**config.mk**
```make
export PLATFORM = asap7
export DESIGN_NAME = aes_round_ctrl
export DESIGN_NICKNAME = d
export VERILOG_FILES = /design/src/rtl/aes_round_ctrl.sv
export SDC_FILE = /design/constraint.sdc
export NUM_CORES = 1
export LEC_CHECK = 0
export ABC_AREA = 1
export BUFFER_PORTS_ARGS = -buffer_cell BUFx2_ASAP7_75t_R
export CAP_MARGIN = 30
export CORE_ASPECT_RATIO = 0.8
export CORE_UTILIZATION = 60
export CORNER = BC
export CTS_BUF_LIST = BUFx4_ASAP7_75t_R BUFx8_ASAP7_75t_R
export CTS_CLUSTER_SIZE = 30
export DETAILED_ROUTE_END_ITERATION = 6
export PLACE_DENSITY = 0.86
export SYNTH_ARGS = -nofsm -noshare
export SYNTH_HDL_FRONTEND = slang
export SYNTH_SLANG_ARGS = --single-unit
```
**constraint.sdc**
```tcl
# times in ps, capacitances in fF
create_clock -name clk -period 420 [get_ports clk]
set_clock_uncertainty 5 [all_clocks]
set_input_delay 21 -clock clk [delete_from_list [all_inputs] [get_ports clk]]
set_output_delay 21 -clock clk [all_outputs]
set_load 1 [all_outputs]
```
**src/rtl/aes_round_ctrl.sv**
```systemverilog
// AES round sequencer: steps the datapath through key/plaintext load, NUM_ROUNDS
// rounds (the last one with MixColumns bypassed), then holds the result until it is taken.
module aes_round_ctrl #(
   parameter int NUM_ROUNDS = 10
) (
   input  logic       clk,
   input  logic       rst,
   input  logic       start_in,
   input  logic       abort_in,
   input  logic       out_ready_in,
   output logic       ready_out,
   output logic [3:0] round_out,
   output logic [7:0] rcon_out,
   output logic       load_sel_out,
   output logic       state_en_out,
   output logic       key_en_out,
   output logic       mix_bypass_out,
   output logic       valid_out
);

   // state   | meaning
   // S_IDLE  | waiting for start_in, ready_out high
   // S_LOAD  | datapath loads plaintext and cipher key
   // S_ROUND | full rounds 1..NUM_ROUNDS-1
   // S_FINAL | last round, MixColumns bypassed
   // S_DONE  | ciphertext valid, waiting for out_ready_in
   typedef enum logic [2:0] {S_IDLE, S_LOAD, S_ROUND, S_FINAL, S_DONE} state_t;

   localparam logic [3:0] LAST_FULL_ROUND = 4'(NUM_ROUNDS - 1);
   localparam logic [3:0] FINAL_ROUND     = 4'(NUM_ROUNDS);

   function automatic logic [7:0] xtime(input logic [7:0] b);
      return {b[6:0], 1'b0} ^ (b[7] ? 8'h1B : 8'h00);
   endfunction

   state_t     state_q, state_d;
   logic [3:0] round_q, round_d;
   logic [7:0] rcon_q, rcon_d;
   logic       ready_q, load_sel_q, en_q, mix_q, valid_q;

   always_comb begin
      state_d = state_q;
      round_d = round_q;
      rcon_d  = rcon_q;
      case (state_q)
         S_IDLE: begin
            if (start_in && !abort_in) state_d = S_LOAD;
         end
         S_LOAD: begin
            if (abort_in) begin
               state_d = S_IDLE;
            end else begin
               state_d = S_ROUND;
               round_d = 4'd1;
               rcon_d  = 8'h01;
            end
         end
         S_ROUND: begin
            if (abort_in) begin
               state_d = S_IDLE;
            end else begin
               round_d = round_q + 4'd1;
               rcon_d  = xtime(rcon_q);
               if (round_q == LAST_FULL_ROUND) state_d = S_FINAL;
            end
         end
         S_FINAL: begin
            state_d = abort_in ? S_IDLE : S_DONE;
         end
         S_DONE: begin
            if (abort_in || out_ready_in) state_d = S_IDLE;
         end
         default: state_d = S_IDLE;
      endcase
      // Every path back to idle discards the round context.
      if (state_d == S_IDLE) begin
         round_d = 4'd0;
         rcon_d  = 8'h00;
      end
   end

   always_ff @(posedge clk) begin
      if (rst) begin
         state_q    <= S_IDLE;
         round_q    <= 4'd0;
         rcon_q     <= 8'h00;
         ready_q    <= 1'b1;
         load_sel_q <= 1'b0;
         en_q       <= 1'b0;
         mix_q      <= 1'b0;
         valid_q    <= 1'b0;
      end else begin
         state_q    <= state_d;
         round_q    <= round_d;
         rcon_q     <= rcon_d;
         ready_q    <= (state_d == S_IDLE);
         load_sel_q <= (state_d == S_LOAD);
         en_q       <= (state_d == S_LOAD) || (state_d == S_ROUND) || (state_d == S_FINAL);
         mix_q      <= (state_d == S_FINAL);
         valid_q    <= (state_d == S_DONE);
      end
   end

   assign ready_out      = ready_q;
   assign round_out      = round_q;
   assign rcon_out       = rcon_q;
   assign load_sel_out   = load_sel_q;
   assign state_en_out   = en_q;
   assign key_en_out     = en_q;
   assign mix_bypass_out = mix_q;
   assign valid_out      = valid_q;

endmodule

```
== Yosys cells after proc, flatten, opt, wreduce, memory -nomap -nowiden ==
Index checks and enable logic that the tools add are counted.
W data, S select, Z words.
Cells by class
  reductions and logical operators: 10
  bitwise operators: 1
  equal/unequal tests: 11
  add/subtract/negate cells: 1
  muxes and demuxes: 14
Operators by type and width (number)
  $mux W8: 2
  $pmux W8 S2: 1
  $mux W3: 5
  $pmux W3 S5: 1
  $eq A3 B2 Y1 const B: 4
  $mux W4: 2
  $pmux W4 S2: 1
  $xor A8 B5 Y8: 1
  $eq A3 B1 Y1 const B: 2
  $eq A3 B3 Y1 const B: 2
  $logic_not A3 Y1: 2
  $mux W5: 1
  $add A4 B1 Y4 const B: 1
  $eq A4 B4 Y1 const B: 1
  $ne A2 B2 Y1 const B: 2
  $logic_or A1 B1 Y1: 3
  $reduce_and A3 Y1: 1
  $mux W2: 1
  $reduce_bool A2 Y1: 1
  $reduce_or A2 Y1: 1
  $logic_and A1 B1 Y1: 1
  $logic_not A1 Y1: 1
Word-level totals
  word-level logic and storage cells: 45
  bits in registers: 20
  output and inout bits: 18

== Longest topological paths before layout ==
  depth after elaboration: 7
  mapped depth: 8

== Least setup slack after synthesis ==
Ideal clock, no wire load.
  kind: flip-flop to flip-flop
  from: reg state_q[1]
  to: reg rcon_q[2] (netlist: rcon_out[2])
  data required time: 400.2 ps
  cell stages (with the launch flop): 8
  library setup time: 14.8 ps
  arrival: 150.1 ps
  path slack: 250.1 ps
  cell sequence: DFFHQNx1 > BUFx6f > XOR2x2 > NAND2x2 > BUFx6f > NAND2x1 > OAI21x1 > AOI21x1
Between the ends
  word-level cells in the longest chain between the ends: 5
RTL lines
  start, declared: RTL line 36  | state_t state_q, state_d;
  start signal, assigned: RTL line 93  | state_q <= state_d;
  $mux W3: RTL line 64  | if (round_q == LAST_FULL_ROUND) state_d = S_FINAL;
  $mux W3: RTL line 59  | if (abort_in) begin
  $pmux W3 S5: RTL line 45  | case (state_q)
  $logic_not A3 Y1: RTL line 76  | if (state_d == S_IDLE) begin
  $reduce_or A2 Y1 (no line)
  end signal, assigned: RTL line 95  | rcon_q <= rcon_d;
  end, declared: RTL line 38  | logic [7:0] rcon_q, rcon_d;
Several ways; a longest one is shown, not always the timed one.
A chain may end at the register's enable or synchronous reset.

== Worst setup path in the final report ==
  from: reg state_q[1]
  to: reg rcon_q[1] (netlist: rcon_out[1])
Same word-level chain as after synthesis.

==> impl_results.md <==
- Synth-to-Final Area Change: 12.1%
- Synth area leaders: DFFHQNx1 34%, AOI21x1 11%, OAI21x1 7.9%
- #FFs+latches synth: 19
- Drt first pass iters: 2
- Ratio of cells with drive above 1 in the final layout: 32.0%
- Die height: 6.65 microns
- Antenna Violating Nets Remaining: 0
- Power share of the combinational group: a little over a tenth
- CP delay by family, top: flip-flops
- Ys Warns: 1
- Sequential share of power: 54.8%
- Asr flop ratio synth: 0%
- Nets: 153
- Status: completed
- ANT cells: 0
- Kind of critical path: reg2reg
- Cell with the most instances after synthesis: INVx1
- WL/cell: 1.30 microns
- Mapped Avg Cell Area: approximately 0.13 sq um
- Pint: 0.0979 mW
- Crit end category: register
- CP max FO: 18
- Num CTS Buffers: 3
- Die Wd: 7.81 microns
- Clk sinks: 19
- Simple-gate share of the synthesized area: roughly 29%
- Clk pin slew, worst setup/hold paths: around 16 ps
- Cts hold-fix bufs: 0
- HP Class: in2reg
- Top cells by count, synth: 22 x INVx1, 19 x DFFHQNx1, 15 x AOI21x1, 14 x NAND2x1
- Syn nets: around 130
- Complex-gate fraction of the synthesized area: about a fifth
- RSZ-0062 raised after global routing: false
- Clock tree from TritonCTS: done
- Via density: 5.62
- Sw power: 0.0314 mW
- Initial Utilization: 65.0%
- First-pass GRT wire length: 405 microns
- DRT Wirelength: 232 microns
- VDD IR-drop max: 0.00369 V
- XOR/XNOR Fraction of Synth Area: just under 5%
- CP max-delay cell: DFFHQNx1
- Largest net degree at the start of global routing: 19
- Ys flop type: DFFHQNx1
- FILL cells: 135
- Slowest stage delay, CP: 58 ps
- Slew of the pin with the lowest slew margin: 115 ps
- PwrDens: 7120 nW/um^2
- CTS resizes: 0
- Min Clock Period, post-route: just under 200 ps
- Adder-cell area share of the yosys netlist: 0%
- Worst path cell trace: XOR2x2, NAND2x2, NAND2x1, OAI21x1, AOI21x1
- Die footprint: about 52 sq um
- GRT Total Usage: 6.31%
- Port bufs: 22
- Mapped Area: 16.2 sq um
- Post-route design area: about 18 sq um
- Hold WS: 2.31 ps
- CP Buf/Inv Count: 0
- Max-slew headroom: 64.1%
- Final worst path period share: ~46%
- Clock root cell: BUFx4
- Setup TNS: 0 ps
- GP Congestion: between 0.4 and 0.5
- Core area: 25.0 sq um
- Detail Placement HPWL: 186 microns
- Critical Path AT: 214 ps
- Clock Power Share: 34.2%
- Required time of the critical path: 442 ps
- Cell accounting for the most synthesized area: DFFHQNx1
- Post-CTS setup repair buffer count: 0
- Slew Viols, Final: 0
- Final hold violation count: 0
- Drt drc: 0
- Synth top area share: around a third
- Main combinational cell family by area after synthesis: simple AND/OR/NAND/NOR gates
- Mapped Cells: 129
- Htree depth: 1
- Vias: 1,006
- Vias in the first global route: 975
- Switching fraction of total power: 24.3%
- Placed Area: between 15 and 20 sq um
- Grt ovf: 0
- Seq/Total Area, Yosys: 34.2%
- Clk Latency, worst-skew pair: approximately 38 ps
- Max Cap Viol: 0
- Initial DRC Count: 12
- Worst setup SP type: register
- Final setup violation count: 0
- Synth cell types: 20
- CTS max path bufs: 2
- Leakage: 10.7 nW
- Ports: 23
- Row cnt: 16
- Fmax: 5210 MHz
-- per-stage QoR --
| step | setup slack, ps | util, % | instances | power (mW) |
|---|---|---|---|---|
| CTS | 231 | 72.8 | 179 | 0.130 |
| finish | 228 | 72.8 | 179 | 0.129 |
| floorplan | 250 | - | 129 | 0.0866 |
| global route | 221 | 72.8 | 179 | 0.133 |
| detailed placement | 228 | 71.1 | 175 | 0.0876 |
| global placement | 231 | 71.1 | 175 | 0.0874 |
-- registers in the layout, indices dropped and copies added, names as in the netlist --
| name | count |
|---|---|
| ready_out | 1 |
| rcon_out | 8 |
| load_sel_out | 1 |
| key_en_out | 1 |
| round_out | 4 |
| mix_bypass_out | 1 |
| state_q | 3 |
-- worst min-delay path: cells and delay by family --
kind                   cells  cell delay (ps)
AND/OR/NAND/NOR            2               20
buffers and inverters      2               16
-- per-layer routing --
metal / track usage, % / wire length (microns) / vias to the layer above
M1: - / - / 425
M2: 12.1 / 84 / 521
M3: 13.3 / 120 / 43
M4: 3.34 / 18 / 17
M5: 2.16 / 8 / 0
M6: 0 / 0 / 0
M7: 0 / 0 / -
-- final cells by class --
type | count | area, sq um | area share (%)
Sequential cell | 19 | 5.54 | 30.5
Clock buffer | 4 | 0.408 | 2.25
Tap cell | 32 | 0.933 | 5.14
Timing Repair Buffer | 22 | 1.60 | 8.83
Multi-Input combinational cell | 78 | 8.56 | 47.1
Inverter | 24 | 1.12 | 6.18
-- cell usage in the layout, fill, tap and decap left out, types with 2 or more instances in the layout --
| cell type | n |
|---|---|
| NAND2x2 | 2 |
| DFFHQNx1 | 19 |
| BUFx4 | 4 |
| NOR3x1 | 3 |
| AOI21x1 | 15 |
| NAND3x1 | 2 |
| XOR2x2 | 4 |
| INVx1 | 22 |
| NOR2x2 | 2 |
| NOR2x1 | 11 |
| AND2x2 | 10 |
| BUFx2 | 22 |
| AND3x1 | 2 |
| OAI21x1 | 11 |
| NAND2x1 | 14 |
-- logic make-up (layout without fill, tap and decap cells) --
| logic type | Yosys count | in the layout |
|---|---|---|
| XOR/XNOR | 5 | 5 |
| flip-flops | 19 | 19 |
| AO/OA/AOI/OAI | 26 | 26 |
| AND/OR/NAND/NOR | 47 | 47 |
| buffers and inverters | 32 | 50 |
-- final timing paths --
| path | startpoint | to | slack [ps] | depth (start not counted) |
|---|---|---|---|---|
| hold reg to reg | rcon_out[4]$_SDFFE_PP0P_ | rcon_out[4]$_SDFFE_PP0P_ | 40 | 3 |
| setup / recovery | state_q[1]$_SDFF_PP0_ | rcon_out[1]$_SDFFE_PP0P_ | 228 | 5 |
| hold / removal | start_in | load_sel_out$_SDFF_PP0_ | 2 | 4 |
| setup reg to reg | state_q[1]$_SDFF_PP0_ | rcon_out[1]$_SDFFE_PP0P_ | 228 | 5 |
-- power groups by stage --
stage / clock (mW) / combinational [mW] / sequential (mW)
5_1_grt: 0.0469 / 0.0149 / 0.0709
6_report: 0.0442 / 0.0142 / 0.0709
4_1_cts: 0.0446 / 0.0143 / 0.0709
2_1_floorplan: 0 / 0.0140 / 0.0726
3_3_place_gp: 0 / 0.0141 / 0.0733
3_5_place_dp: 0 / 0.0143 / 0.0733
No activity file was read; power rests on OpenSTA's default activity.
